**config.mk**
```make
export PLATFORM = ihp-sg13g2
export DESIGN_NAME = key_debounce
export DESIGN_NICKNAME = d
export VERILOG_FILES = /design/src/rtl/key_pkg.sv /design/src/rtl/key_debounce_ch.sv /design/src/rtl/key_debounce.sv
export SDC_FILE = /design/constraint.sdc
export NUM_CORES = 1
export LEC_CHECK = 0
export ABC_AREA = 1
export BUFFER_PORTS_ARGS = -buffer_cell sg13g2_buf_2
export CAP_MARGIN = 20
export CORE_UTILIZATION = 30
export CTS_CLUSTER_DIAMETER = 150
export CTS_CLUSTER_SIZE = 4
export DETAILED_ROUTE_END_ITERATION = 6
export GPL_TIMING_DRIVEN = 0
export PLACE_DENSITY = 0.49
export SYNTH_ARGS = -nofsm -noshare
export SYNTH_HDL_FRONTEND = slang
export SYNTH_SLANG_ARGS = --single-unit
```
**constraint.sdc**
```tcl
create_clock -name clk -period 3.2 [get_ports clk]
set_clock_uncertainty 0.05 [all_clocks]
set_input_delay 0 -clock clk [delete_from_list [all_inputs] [get_ports clk]]
set_output_delay 0 -clock clk [all_outputs]
set_load 0.1 [all_outputs]
```
**src/rtl/key_pkg.sv**
```systemverilog
// Shared types and board-level timing constants for the push-button debouncer.
package key_pkg;

    typedef enum logic [1:0] {
        IDLE     = 2'b00,
        PRESS_DB = 2'b01,
        PRESSED  = 2'b10,
        REL_DB   = 2'b11
    } key_fsm_e;

    localparam int DEB_10MS_50MHZ = 500000;
    localparam int LONG_1S_50MHZ  = 50000000;

endpackage

```
**src/rtl/key_debounce_ch.sv**
```systemverilog
// One button: 2-flop synchroniser, debounce FSM, registered level and strobes.
// Long-press detection is built only when KEY_DEBOUNCE_LONG_PRESS_EN is defined.
module key_debounce_ch
    import key_pkg::*;
#(
    parameter int DEB_CYCLES  = DEB_10MS_50MHZ,
    parameter int ACTIVE_LOW  = 1,
    parameter int LONG_CYCLES = LONG_1S_50MHZ
) (
    input  logic clk,
    input  logic reset,
    input  logic key_raw,
    output logic key_state,
    output logic press_pulse,
    output logic release_pulse,
    output logic long_pulse
);

    localparam int               CNT_W    = $clog2(DEB_CYCLES + 1);
    localparam logic [CNT_W-1:0] CNT_LAST = CNT_W'(DEB_CYCLES - 1);
    localparam logic             IDLE_LVL = (ACTIVE_LOW != 0);

    if (DEB_CYCLES < 2 || LONG_CYCLES < 1) begin : g_bad_param
        $error("key_debounce_ch: DEB_CYCLES must be >= 2 and LONG_CYCLES >= 1");
    end

    logic             sync_p0;
    logic             sync_p1;
    logic             pressed;
    key_fsm_e         state;
    key_fsm_e         state_nxt;
    logic [CNT_W-1:0] cnt;
    logic [CNT_W-1:0] cnt_nxt;
    logic             key_state_nxt;
    logic             press_nxt;
    logic             release_nxt;

    // XOR with the idle pin level normalises to pressed = 1 for either polarity.
    assign pressed = sync_p1 ^ IDLE_LVL;

    always_ff @(posedge clk) begin
        if (reset) begin
            sync_p0       <= IDLE_LVL;
            sync_p1       <= IDLE_LVL;
            state         <= IDLE;
            cnt           <= '0;
            key_state     <= 1'b0;
            press_pulse   <= 1'b0;
            release_pulse <= 1'b0;
        end else begin
            sync_p0       <= key_raw;
            sync_p1       <= sync_p0;
            state         <= state_nxt;
            cnt           <= cnt_nxt;
            key_state     <= key_state_nxt;
            press_pulse   <= press_nxt;
            release_pulse <= release_nxt;
        end
    end

    always_comb begin
        state_nxt     = state;
        cnt_nxt       = cnt;
        key_state_nxt = key_state;
        press_nxt     = 1'b0;
        release_nxt   = 1'b0;
        case (state)
            IDLE: begin
                if (pressed) begin
                    state_nxt = PRESS_DB;
                    cnt_nxt   = '0;
                end
            end
            PRESS_DB: begin
                if (!pressed) begin
                    state_nxt = IDLE;
                    cnt_nxt   = '0;
                end else if (cnt == CNT_LAST) begin
                    state_nxt     = PRESSED;
                    cnt_nxt       = '0;
                    key_state_nxt = 1'b1;
                    press_nxt     = 1'b1;
                end else begin
                    cnt_nxt = cnt + 1'b1;
                end
            end
            PRESSED: begin
                if (!pressed) begin
                    state_nxt = REL_DB;
                    cnt_nxt   = '0;
                end
            end
            REL_DB: begin
                // A bounce back to pressed is absorbed silently; key_state never dropped.
                if (pressed) begin
                    state_nxt = PRESSED;
                    cnt_nxt   = '0;
                end else if (cnt == CNT_LAST) begin
                    state_nxt     = IDLE;
                    cnt_nxt       = '0;
                    key_state_nxt = 1'b0;
                    release_nxt   = 1'b1;
                end else begin
                    cnt_nxt = cnt + 1'b1;
                end
            end
            default: begin
                state_nxt = IDLE;
                cnt_nxt   = '0;
            end
        endcase
    end

`ifdef KEY_DEBOUNCE_LONG_PRESS_EN
    localparam int                HOLD_W   = $clog2(LONG_CYCLES + 1);
    localparam logic [HOLD_W-1:0] HOLD_MAX = HOLD_W'(LONG_CYCLES);

    logic [HOLD_W-1:0] hold_cnt;

    // Cleared only on a debounced press, so REL_DB bounces keep the running count.
    always_ff @(posedge clk) begin
        if (reset) begin
            hold_cnt   <= '0;
            long_pulse <= 1'b0;
        end else begin
            long_pulse <= 1'b0;
            if (press_nxt) begin
                hold_cnt <= '0;
            end else if ((state == PRESSED || state == REL_DB) && hold_cnt != HOLD_MAX) begin
                hold_cnt <= hold_cnt + 1'b1;
                if (hold_cnt == HOLD_MAX - 1'b1) begin
                    long_pulse <= 1'b1;
                end
            end
        end
    end
`else
    assign long_pulse = 1'b0;
`endif

endmodule

```
**src/rtl/key_debounce.sv**
```systemverilog
// NKEYS independent debounced push-buttons with press/release (and optional long-press) strobes.
// Optional feature macro: KEY_DEBOUNCE_LONG_PRESS_EN (long_pulse is constant 0 without it).
module key_debounce
    import key_pkg::*;
#(
    parameter int NKEYS       = 3,
    parameter int DEB_CYCLES  = DEB_10MS_50MHZ,
    parameter int ACTIVE_LOW  = 1,
    parameter int LONG_CYCLES = LONG_1S_50MHZ
) (
    input  logic             clk,
    input  logic             reset,
    input  logic [NKEYS-1:0] key_raw,
    output logic [NKEYS-1:0] key_state,
    output logic [NKEYS-1:0] press_pulse,
    output logic [NKEYS-1:0] release_pulse,
    output logic [NKEYS-1:0] long_pulse
);

    for (genvar k = 0; k < NKEYS; k++) begin : g_key
        key_debounce_ch #(
            .DEB_CYCLES  (DEB_CYCLES),
            .ACTIVE_LOW  (ACTIVE_LOW),
            .LONG_CYCLES (LONG_CYCLES)
        ) u_ch (
            .clk           (clk),
            .reset         (reset),
            .key_raw       (key_raw[k]),
            .key_state     (key_state[k]),
            .press_pulse   (press_pulse[k]),
            .release_pulse (release_pulse[k]),
            .long_pulse    (long_pulse[k])
        );
    end

endmodule

```
==> qor.json, run 1 <==
{
  "num_tap_cells": 0,
  "ratio_of_cells_with_drive_above_1_in_the_final_layout": 0.0767,
  "clkSinkCount": 78,
  "critical_path_depth": 10,
  "drt-wirelength-per-cell_microns": 20.5,
  "fin_cells": 613,
  "synth.cell_area_sq_um": 7220,
  "critPathLaunch": "g_key[2].u_ch.cnt[0]",
  "violations_in_the_final_reports": "max-fanout violations",
  "tritoncts_clock_tree": "built",
  "final_min_period_over_clock_period": 0.600,
  "leakagePower_uw": 0.940,
  "grt_start_max_net_pins": 17,
  "worst_hold_path_type": "input pin to flip-flop",
  "timing.critical_path.cells": "nand3_1, nor3_2, nand4_1, nor3_2, nand4_1, nor3_2, nand4_1, nand2b_1, nand2_1, nor2_1",
  "die_height_microns": 190,
  "grt_antenna_before_repair": 0,
  "clk_pin_slew_ns": 0.03,
  "cts.path.max_buffers": 2,
  "drv_slew": 0,
  "effective_utilization_at_floorplan": 0.309,
  "worstSetupEndpointType": "flip-flop",
  "drtIter0Drc": 118,
  "report.final.setup_viol": 0,
  "setup_repair_after_global_routing_missed_its_margin": "no",
  "grt_pass1_wl_microns": 20300,
  "num_io_pins": 17,
  "r2r_setup_slack_ns": 1.28,
  "synth.avg_cell_area_sq_um": 14.9,
  "crit_type": "flip-flop to flip-flop",
  "diode_insertion_count_for_antenna_repair": 0,
  "postSynthCellCount": 485,
  "timing_worst_slew_pin_value_ns": 0.285,
  "yosys_most_used_dff": "sg13g2_dfrbpq_1",
  "postCtsResizedCells": 0,
  "first_global_vias": 3392,
  "flow.area_growth_from_synthesis_pct": 22.3,
  "gp_congestion": 0.458,
  "via_per_inst": 5.55,
  "cap_viol_max_count": 0,
  "die_width_microns": 190,
  "post-place-cells": 590,
  "port_buffers": 13,
  "fin_setup_tns_ns": 0,
  "route.antenna.remaining_nets": 0,
  "post-route-cell-area_sq_um": 8840,
  "synthesis.yosys.warnings": 1,
  "hold_violations": 0,
  "fp.coreArea_sq_um": 23400,
  "max_fanout_violation_count": 1,
  "startpoint_of_the_lowest_slack_register_to_register_path": "g_key[2].u_ch.cnt[0]",
  "finalNetCount": 618,
  "cp_data_arrival_time_ns": 2.05,
  "critical-path-top-delay-family": "simple AND/OR/NAND/NOR gates",
  "holdCritStartpoint": "key_raw[2]",
  "timing.critical_path.slowest_cell_delay_ns": 0.23,
  "wl_microns": 12600,
  "row_count": 40,
  "critical_path.max_fanout": 7,
  "worstRegToRegCells": 10,
  "routed_via_count": 3401,
  "finalCriticalPeriod_ns": 1.92,
  "worst-endpoint-required_ns": 3.33,
  "timing.hold.worst_path_depth": 3,
  "drtPass1Iterations": 6,
  "route.detailed.drc": 0,
  "groute.usage.overall": 0.0490,
  "crit_buf_inv": 0,
  "clock-root-buffer": "sg13g2_buf_8",
  "critical_path.startpoint_type": "flip-flop",
  "status": "complete, but fails checks",
  "postPlaceCellArea_sq_um": 8010,
  "clkLatencyLatePin_ns": 0.30,
  "ys_seq_area_frac": 0.529,
  "worst_max_slew_margin_expressed_relative_to_the_limit": 0.886,
  "power_density_over_the_cells_nw_per_um2": 281,
  "whs_ns": 0.177,
  "clock_tree.htree_level_count": 4,
  "max_clock_freq_mhz": 521,
  "dp.final_hpwl_microns": 9610,
  "dieArea_sq_um": 36200,
  "post-cts-setup-buffers": 0,
  "global_route.overflow_total": 0,
  "postSynthRegisterBits": 78,
  "utilization": 0.378,
  "tritoncts.num_buffers": 17,
  "critical_path.slowest_cell": "sg13g2_nor3_2",
  "ir_drop_v": 0.00434,
  "post_synth_num_cell_types": 25
}
## tightest hold or removal path, delay by kind of cell
kind,cells,cell delay [ns]
and+or+nand+nor,1,0.06
buffers and inverters,2,0.41
## sequential cells by signal, indices dropped and copies added, names as in the netlist
signal / flops
g_key.u_ch.cnt: 57
g_key.u_ch.key_state: 3
g_key.u_ch.press_pulse: 3
g_key.u_ch.release_pulse: 3
g_key.u_ch.state: 6
g_key.u_ch.sync_p0: 3
g_key.u_ch.sync_p1: 3
## cells in the final DEF, fill, tap and decap left out, drive strengths merged, types with 3 or more instances in the layout
cell         synthesis  layout
o21ai               27      27
tiehi                1      78
nand3               15      15
nand2b              12      12
inv                 74      76
nor4                 9       9
nand2               73      73
a22oi                8       8
buf                 22      65
dfrbpq              78      78
nand4               16      16
nor2b                4       4
nor3                33      33
nor2                47      47
tielo                1       3
and3                 4       4
a21oi               42      42
dlygate4sd3          0       4
and2                 4       4
a221oi              12      12
## power breakdown
group          switching (uW)  internal [uW]
Clock                     323            749
Sequential               2.91           1320
Combinational            65.7           19.0
## layer usage
layer	share of wire	wire length, microns	track usage
Metal3	0.45	5630	0.0816
Metal5	0	0	0
Metal4	0.022	272	0.000862
Metal2	0.53	6680	0.117
## final cells by class
type / count / area [sq um]
timing repair buffer: 30 / 278
clock inverter: 2 / 10.9
inverter: 74 / 403
clock buffer: 17 / 749
fill: 1502 / 14500
multi-input combinational: 309 / 2830
sequential: 78 / 3820
buffer: 22 / 160
tie: 81 / 588
## per-stage QoR
stage          total power (uW)  setup slack, ns
5_1_grt                    2560             1.01
2_1_floorplan              1390             1.59
3_5_place_dp               1420             1.30
3_3_place_gp               1410             1.32
6_report                   2480             1.28
4_1_cts                    2510             1.28
## synthesized netlist by cell type (9+ instances only)
cell             count  share of area
sg13g2_dfrbpq_1     78           0.53
sg13g2_inv_1        74          0.056
sg13g2_nand2_1      70          0.070
sg13g2_a21oi_1      42          0.053
sg13g2_nor2_1       41          0.041
sg13g2_o21ai_1      27          0.034
sg13g2_nor3_1       25          0.031
sg13g2_buf_1        22          0.022
sg13g2_nand4_1      16          0.024
sg13g2_nand3_1      15          0.019
sg13g2_a221oi_1     12          0.024
sg13g2_nand2b_1     12          0.015
sg13g2_nor4_1        9          0.014
## logic make-up after synthesis
kind of cell / share of synthesized area
compound gates: 0.123
xor+xnor: 0.00201
buf+inv: 0.0779
flops: 0.529
other cells: 0.00201
simple gates: 0.266
## repair_timing
item | CTS | global route
hold buffers | 4 | 0
endpoints found under the setup margin | 0 | 0
endpoints found under the hold margin | 7 | 0
## path summary, 6_finish.rpt
check                                to
setup reg to reg  g_key[2].u_ch.cnt[17]
hold reg to reg   g_key[1].u_ch.sync_p1
setup / recovery  g_key[2].u_ch.cnt[17]
hold / removal    g_key[2].u_ch.sync_p0
No activity file was read; power rests on OpenSTA's default activity.
==> run 2, diff against run 1 <==
PLACE_DENSITY = 0.51   (was 0.49)
clock period = 1.7 ns   (was 3.2 ns; I/O delays follow)
==> qor.json, run 2 (same netlist as run 1, synthesis figures left out) <==
{
  "global_route.overflow_total": {"value": 0, "change": "unchanged"},
  "power_density_over_the_cells": {"value": 496, "unit": "nW/um^2", "change": "was 281 nW/um^2"},
  "dp.final_hpwl": {"value": 9690, "unit": "microns", "change": "was 9610 microns"},
  "post-place-cells": {"value": 590, "change": "unchanged"},
  "route.metal4.wl": {"value": 513, "unit": "microns", "change": "was 272 microns"},
  "wl_metal3": {"value": 5710, "unit": "microns", "change": "was 5630 microns"},
  "drtPass1Iterations": {"value": 4, "change": "was 6"},
  "cts.path.max_buffers": {"value": 2, "change": "unchanged"},
  "num_io_pins": {"value": 17, "change": "unchanged"},
  "critical_path.slowest_cell": {"value": "sg13g2_dfrbpq_2", "change": "was sg13g2_nor3_2"},
  "timing_worst_slew_pin_value": {"value": 0.289, "unit": "ns", "change": "was 0.285 ns"},
  "wl": {"value": 13900, "unit": "microns", "change": "was 12600 microns"},
  "multi_input_area": {"value": 2860, "unit": "sq um", "change": "was 2830 sq um"},
  "clk_pin_slew": {"value": 0.03, "unit": "ns", "change": "about the same"},
  "worst_max_slew_margin_expressed_relative_to_the_limit": {"value": 0.885, "change": "was 0.886"},
  "setup_repair_after_global_routing_missed_its_margin": {"value": "yes", "change": "was no"},
  "cap_viol_max_count": {"value": 0, "change": "unchanged"},
  "route.antenna.remaining_nets": {"value": 0, "change": "unchanged"},
  "layout_common_cells": {"value": "101 x sg13g2_buf_1, 78 x sg13g2_tiehi, 74 x sg13g2_inv_1, 71 x sg13g2_dfrbpq_1, 68 x sg13g2_nand2_1", "change": "was 78 x sg13g2_dfrbpq_1, 78 x sg13g2_tiehi, 76 x sg13g2_inv_1, 70 x sg13g2_nand2_1, 42 x sg13g2_a21oi_1"},
  "num_tap_cells": {"value": 0, "change": "unchanged"},
  "whs": {"value": 0.182, "unit": "ns", "change": "was 0.177 ns"},
  "routed_via_count": {"value": 3725, "change": "was 3401"},
  "flow.area_growth_from_synthesis": {"value": 30.6, "unit": "%", "change": "was 22.3%"},
  "drtIter0Drc": {"value": 151, "change": "was 118"},
  "die_height": {"value": 190, "unit": "microns", "change": "unchanged"},
  "mostFrequentLayoutCell": "sg13g2_buf_1",
  "fillers": {"value": 1500, "change": "was 1502"},
  "grt_pass1_wl": {"value": 22300, "unit": "microns", "change": "was 20300 microns"},
  "r2r_setup_slack": {"value": 0.003, "unit": "ns", "change": "was 1.28 ns"},
  "first_global_vias": {"value": 3640, "change": "was 3392"},
  "dieArea": {"value": 36200, "unit": "sq um", "change": "unchanged"},
  "worstSetupEndpointType": {"value": "flip-flop", "change": "unchanged"},
  "largest_registers": {"value": "g_key.u_ch.cnt x57, g_key.u_ch.state x6", "change": "unchanged"},
  "fin_setup_tns": {"value": 0, "unit": "ns", "change": "unchanged"},
  "ir_drop": {"value": 0.0273, "unit": "V", "change": "was 0.00434 V"},
  "violations_in_the_final_reports": {"value": "max-fanout violations", "change": "unchanged"},
  "via_per_inst": {"value": 5.43, "change": "was 5.55"},
  "die_width": {"value": 190, "unit": "microns", "change": "unchanged"},
  "drv_slew": {"value": 0, "change": "unchanged"},
  "drt-wirelength-per-cell": {"value": 20.3, "unit": "microns", "change": "was 20.5 microns"},
  "post-route-cell-area": {"value": 9430, "unit": "sq um", "change": "was 8840 sq um"},
  "route.detailed.drc": {"value": 0, "change": "unchanged"},
  "regArea": {"value": 3830, "unit": "sq um", "change": "was 3820 sq um"},
  "clkLatencyLatePin": {"value": 0.30, "unit": "ns", "change": "about the same"},
  "row_count": {"value": 40, "change": "unchanged"},
  "finalCriticalPeriod": {"value": 1.70, "unit": "ns", "change": "was 1.92 ns"},
  "timing.critical_path.cells": {"value": "nand3_1, nor3_2, nand4_1, buf_1, nor3_2, nand4_1, nor3_2, buf_1, nand2_1, nand2_1, nand3_1, a21oi_1", "change": "was nand3_1, nor3_2, nand4_1, nor3_2, nand4_1, nor3_2, nand4_1, nand2b_1, nand2_1, nor2_1"},
  "tritoncts_clock_tree": {"value": "built", "change": "unchanged"},
  "leakagePower": {"value": 0.904, "unit": "uW", "change": "was 0.940 uW"},
  "worst_hold_path_type": {"value": "input pin to flip-flop", "change": "unchanged"},
  "postPlaceCellArea": {"value": 8010, "unit": "sq um", "change": "unchanged"},
  "fin_cells": {"value": 686, "change": "was 613"},
  "report.final.setup_viol": {"value": 0, "change": "unchanged"},
  "gp_congestion": {"value": 0.457, "change": "was 0.458"},
  "pre_cts_ws": {"value": -0.214, "unit": "ns", "change": "was 1.30 ns"},
  "clock-root-buffer": {"value": "sg13g2_buf_8", "change": "unchanged"},
  "critical_path.max_fanout": {"value": 6, "change": "was 7"},
  "status": {"value": "complete, but fails checks", "change": "unchanged"},
  "regMostFlops": {"value": "g_key.u_ch.cnt", "change": "unchanged"},
  "groute.usage.overall": {"value": 0.0536, "change": "was 0.0490"},
  "hold_violations": {"value": 0, "change": "unchanged"},
  "ratio_of_cells_with_drive_above_1_in_the_final_layout": {"value": 0.103, "change": "was 0.0767"},
  "largest_reg_flops": {"value": 57, "change": "unchanged"},
  "timing.final.ws_setup": {"value": 0.00261, "unit": "ns", "change": "was 1.28 ns"},
  "clkSinkCount": {"value": 78, "change": "unchanged"},
  "tritoncts.num_buffers": {"value": 17, "change": "unchanged"},
  "grt_start_max_net_pins": {"value": 17, "change": "unchanged"},
  "effective_utilization_at_floorplan": {"value": 0.309, "change": "unchanged"},
  "clock_tree.htree_level_count": {"value": 4, "change": "unchanged"},
  "routedLengthmetal2": {"value": 7710, "unit": "microns", "change": "was 6680 microns"},
  "max_fanout_violation_count": {"value": 1, "change": "unchanged"},
  "timing.critical_path.slowest_cell_delay": {"value": 0.20, "unit": "ns", "change": "was 0.23 ns"},
  "critical_path.startpoint_type": {"value": "flip-flop", "change": "unchanged"},
  "worstRegToRegCells": {"value": 12, "change": "was 10"},
  "cp_data_arrival_time": {"value": 1.81, "unit": "ns", "change": "was 2.05 ns"},
  "finalNetCount": {"value": 691, "change": "was 618"},
  "timing.hold.worst_path_depth": {"value": 3, "change": "unchanged"},
  "final_min_period_over_clock_period": {"value": 0.998, "change": "was 0.600"},
  "max_clock_freq": {"value": 589, "unit": "MHz", "change": "was 521 MHz"},
  "port_buffers": {"value": 13, "change": "unchanged"},
  "grt_antenna_before_repair": {"value": 0, "change": "unchanged"},
  "critPathMostFrequentCell": "sg13g2_nor3_2",
  "diode_insertion_count_for_antenna_repair": {"value": 0, "change": "unchanged"},
  "crit_type": {"value": "flip-flop to flip-flop", "change": "unchanged"},
  "fp.coreArea": {"value": 23400, "unit": "sq um", "change": "unchanged"},
  "worst-endpoint-required": {"value": 1.81, "unit": "ns", "change": "was 3.33 ns"}
}
==> run 2: cell types whose count changed in the layout (fill, tap and decap cells not counted), sizes merged <==
cell,previous run,this run
buf,65,138
==> run 2: area by class of cell <==
cell class	count	share of cell area
clock inverters	2	0.00115
repair buffers	103	0.0869
plain buffers	22	0.0169
flip-flops and latches	78	0.406
multi-input cells	309	0.304
tie cells	81	0.0623
inverters	74	0.0431
clock buffers	17	0.0794
==> run 2: timing repair <==
action,in CTS,in global routing
hold endpoints to repair,6,0
pin swaps,18,36
hold buffers,4,0
setup buffers,65,24
gates resized for setup,6,16
endpoints found under the setup margin,16,28
==> run 2: layer usage <==
| layer | global-route usage | up-vias | part of all wire |
|---|---|---|---|
| Metal1 | - | 1995 | - |
| Metal2 | 0.139 | 1635 | 0.55 |
| Metal3 | 0.0812 | 93 | 0.41 |
| Metal4 | 0 | 2 | 0.037 |
| Metal5 | 0 | - | 0.00093 |
==> run 2: worst max-delay path, delay by kind of cell (launching register included) <==
family | cells | cell delay, ns
and+or+nand+nor | 9 | 1.03
buffers and inverters | 2 | 0.23
DFF | 1 | 0.20
AOI/OAI and AO/OA | 1 | 0.07
==> run 2: final timing paths <==
| kind | from | to |
|---|---|---|
| setup / recovery | g_key[2].u_ch.cnt[1] | g_key[2].u_ch.cnt[16] |
| hold / removal | key_raw[1] | g_key[1].u_ch.sync_p0 |
| setup reg to reg | g_key[2].u_ch.cnt[1] | g_key[2].u_ch.cnt[16] |
| hold reg to reg | g_key[1].u_ch.sync_p0 | g_key[1].u_ch.sync_p1 |
==> run 2: stage by stage <==
step / total power, uW / util
floorplan: 2620 / -
global placement: 2660 / 0.339
detailed placement: 2670 / 0.343
CTS: 4720 / 0.399
global route: 4820 / 0.404
finish: 4680 / 0.404
==> run 2: where the power goes <==
part	internal [uW]	switching, uW
registers	2490	5.16
clock network	1410	611
logic	36.7	127
total	3940	743
==> run 3, diff against run 2 <==
CORE_ASPECT_RATIO = 1.4   (was default)
==> qor.json, run 3 (same netlist as run 1, synthesis figures left out) <==
{
  "status": {"value": "complete, but fails checks", "change": "unchanged"},
  "violations_in_the_final_reports": {"value": "max-fanout violations", "change": "unchanged"},
  "grt_pass1_wl": {"value": 22200, "unit": "microns", "change": "was 22300 microns"},
  "num_io_pins": {"value": 17, "change": "unchanged"},
  "cp_data_arrival_time": {"value": 1.75, "unit": "ns", "change": "was 1.81 ns"},
  "drtIter0Drc": {"value": 169, "change": "was 151"},
  "worst_max_slew_margin_expressed_relative_to_the_limit": {"value": 0.884, "change": "was 0.885"},
  "fp.coreArea": {"value": 23700, "unit": "sq um", "change": "was 23400 sq um"},
  "clkLatencyLatePin": {"value": 0.30, "unit": "ns", "change": "about the same"},
  "max_clock_freq": {"value": 618, "unit": "MHz", "change": "was 589 MHz"},
  "drt-wirelength-per-cell": {"value": 20.5, "unit": "microns", "change": "was 20.3 microns"},
  "routed_via_count": {"value": 3716, "change": "was 3725"},
  "crit_type": {"value": "flip-flop to flip-flop", "change": "unchanged"},
  "post-route-cell-area": {"value": 9360, "unit": "sq um", "change": "was 9430 sq um"},
  "layout_common_cells": {"value": "89 x sg13g2_buf_1, 78 x sg13g2_tiehi, 73 x sg13g2_inv_1, 71 x sg13g2_dfrbpq_1, 66 x sg13g2_nand2_1", "change": "was 101 x sg13g2_buf_1, 78 x sg13g2_tiehi, 74 x sg13g2_inv_1, 71 x sg13g2_dfrbpq_1, 68 x sg13g2_nand2_1"},
  "largest_reg_flops": {"value": 57, "change": "unchanged"},
  "postPlaceCellArea": {"value": 8010, "unit": "sq um", "change": "unchanged"},
  "route.antenna.remaining_nets": {"value": 0, "change": "unchanged"},
  "finalNetCount": {"value": 679, "change": "was 691"},
  "die_height": {"value": 219, "unit": "microns", "change": "was 190 microns"},
  "largest_registers": {"value": "g_key.u_ch.cnt x57, g_key.u_ch.state x6", "change": "unchanged"},
  "r2r_setup_slack": {"value": 0.08, "unit": "ns", "change": "was 0.003 ns"},
  "critical_path.startpoint_type": {"value": "flip-flop", "change": "unchanged"},
  "first_global_vias": {"value": 3543, "change": "was 3640"},
  "tritoncts_clock_tree": {"value": "built", "change": "unchanged"},
  "pre_cts_ws": {"value": -0.232, "unit": "ns", "change": "was -0.214 ns"},
  "p_clk_frac": {"value": 0.430, "change": "was 0.432"},
  "power_density_over_the_cells": {"value": 499, "unit": "nW/um^2", "change": "was 496 nW/um^2"},
  "critical_path.max_fanout": {"value": 5, "change": "was 6"},
  "flow.area_growth_from_synthesis": {"value": 29.6, "unit": "%", "change": "was 30.6%"},
  "dieArea": {"value": 36300, "unit": "sq um", "change": "was 36200 sq um"},
  "ir_drop": {"value": 0.00639, "unit": "V", "change": "was 0.0273 V"},
  "grt_antenna_before_repair": {"value": 0, "change": "unchanged"},
  "die_width": {"value": 166, "unit": "microns", "change": "was 190 microns"},
  "groute.usage.overall": {"value": 0.0535, "change": "was 0.0536"},
  "ratio_of_cells_with_drive_above_1_in_the_final_layout": {"value": 0.111, "change": "was 0.103"},
  "num_tap_cells": {"value": 0, "change": "unchanged"},
  "regArea": {"value": 3830, "unit": "sq um", "change": "unchanged"},
  "max_fanout_violation_count": {"value": 1, "change": "unchanged"},
  "clock_tree.htree_level_count": {"value": 4, "change": "unchanged"},
  "worstSetupEndpointType": {"value": "flip-flop", "change": "unchanged"},
  "worst-endpoint-required": {"value": 1.83, "unit": "ns", "change": "was 1.81 ns"},
  "power.share.combinational": {"value": 0.035, "change": "about the same"},
  "diode_insertion_count_for_antenna_repair": {"value": 0, "change": "unchanged"},
  "effective_utilization_at_floorplan": {"value": 0.305, "change": "was 0.309"},
  "fillers": {"value": 1533, "change": "was 1500"},
  "final_min_period_over_clock_period": {"value": 0.953, "change": "was 0.998"},
  "seq_power_share": {"value": 0.535, "change": "was 0.533"},
  "regMostFlops": {"value": "g_key.u_ch.cnt", "change": "unchanged"},
  "worst_hold_path_type": {"value": "input pin to flip-flop", "change": "unchanged"},
  "clk_pin_slew": {"value": 0.03, "unit": "ns", "change": "about the same"},
  "leakagePower": {"value": 0.928, "unit": "uW", "change": "was 0.904 uW"},
  "tritoncts.num_buffers": {"value": 17, "change": "unchanged"},
  "power.total": {"value": 4670, "unit": "uW", "change": "was 4680 uW"},
  "multi_input_area": {"value": 2880, "unit": "sq um", "change": "was 2860 sq um"},
  "whs": {"value": 0.184, "unit": "ns", "change": "was 0.182 ns"},
  "route.detailed.drc": {"value": 0, "change": "unchanged"},
  "grt_start_max_net_pins": {"value": 17, "change": "unchanged"},
  "global_route.overflow_total": {"value": 0, "change": "unchanged"},
  "wl": {"value": 13800, "unit": "microns", "change": "was 13900 microns"},
  "hold_violations": {"value": 0, "change": "unchanged"},
  "setup_repair_after_global_routing_missed_its_margin": {"value": "yes", "change": "unchanged"},
  "utilization": {"value": 0.395, "change": "was 0.404"},
  "report.final.setup_viol": {"value": 0, "change": "unchanged"},
  "mostFrequentLayoutCell": {"value": "sg13g2_buf_1", "change": "unchanged"},
  "port_buffers": {"value": 13, "change": "unchanged"},
  "clock-root-buffer": {"value": "sg13g2_buf_8", "change": "unchanged"},
  "cell_internal_pwr": {"value": 3940, "unit": "uW", "change": "about the same"},
  "dp.final_hpwl": {"value": 10100, "unit": "microns", "change": "was 9690 microns"},
  "finalCriticalPeriod": {"value": 1.62, "unit": "ns", "change": "was 1.70 ns"},
  "cap_viol_max_count": {"value": 0, "change": "unchanged"},
  "net_switching_fraction_of_the_power": {"value": 0.156, "change": "was 0.159"},
  "timing_worst_slew_pin_value": {"value": 0.291, "unit": "ns", "change": "was 0.289 ns"},
  "row_count": {"value": 48, "change": "was 40"},
  "timing.final.ws_setup": {"value": 0.0807, "unit": "ns", "change": "was 0.00261 ns"},
  "p_switching": {"value": 729, "unit": "uW", "change": "was 743 uW"},
  "drv_slew": {"value": 0, "change": "unchanged"},
  "gp_congestion": {"value": 0.452, "change": "was 0.457"},
  "clkSinkCount": {"value": 78, "change": "unchanged"},
  "cts.path.max_buffers": {"value": 2, "change": "unchanged"},
  "drtPass1Iterations": {"value": 4, "change": "unchanged"},
  "via_per_inst": {"value": 5.51, "change": "was 5.43"}
}
## run 3: layout make-up
type / count / area share
Sequential cell: 78 / 0.409
Multi-Input combinational cell: 309 / 0.308
Clock buffer: 17 / 0.0800
Timing Repair Buffer: 91 / 0.0783
Tie cell: 81 / 0.0628
Inverter: 74 / 0.0436
Buffer: 22 / 0.0171
Clock inverter: 2 / 0.00116
## run 3: what timing repair did
action                                  4_1_cts  5_1_grt
hold endpoints to repair                     10        0
endpoints found under the setup margin       16       27
gates cloned                                  0        0
setup buffers                                47       18
pin swaps                                    19       24
hold buffers                                  4        0
resized for setup                             7       17
## run 3: path summary, 6_finish.rpt
check / from / to / cells past startpoint
worst min-delay path: key_raw[2] / g_key[2].u_ch.sync_p0 / 3
worst max register to register: g_key[2].u_ch.cnt[0] / g_key[2].u_ch.cnt[18] / 11
worst max-delay path: g_key[2].u_ch.cnt[0] / g_key[2].u_ch.cnt[18] / 11
worst min register to register: g_key[1].u_ch.sync_p0 / g_key[1].u_ch.sync_p1 / 1
## run 3: worst max-delay path, stage by stage, from the launching register on
cell	delay, ns
sg13g2_dfrbpq_2	0.19
sg13g2_nand3_1	0.12
sg13g2_nor3_2	0.11
sg13g2_nand4_1	0.17
sg13g2_nor3_2	0.12
sg13g2_nand4_1	0.18
sg13g2_nor3_2	0.17
sg13g2_buf_1	0.12
sg13g2_nand4_1	0.11
sg13g2_nand2_1	0.06
sg13g2_nand2_1	0.05
sg13g2_nor2_1	0.06
## run 3: per-layer routing
layer	GRT usage	wire length [microns]
Metal5	0	0
Metal4	0	423
Metal3	0.0712	5100
Metal2	0.153	8270
## run 3: power by group through the flow
stage	Combinational, uW	Clock, uW	Sequential, uW
floorplan	99.8	0	2520
detailed placement	154	0	2520
global route	185	2130	2500
global placement	141	0	2520
CTS	162	2050	2500
finish	163	2010	2500
## run 3: per-stage QoR
step                      instances  TNS (ns)
after floorplan                 564         0
after global routing            674    -0.257
after detailed placement        590     -2.16
after CTS                       660  -0.00176
after global placement          577     -1.70
final                           674         0
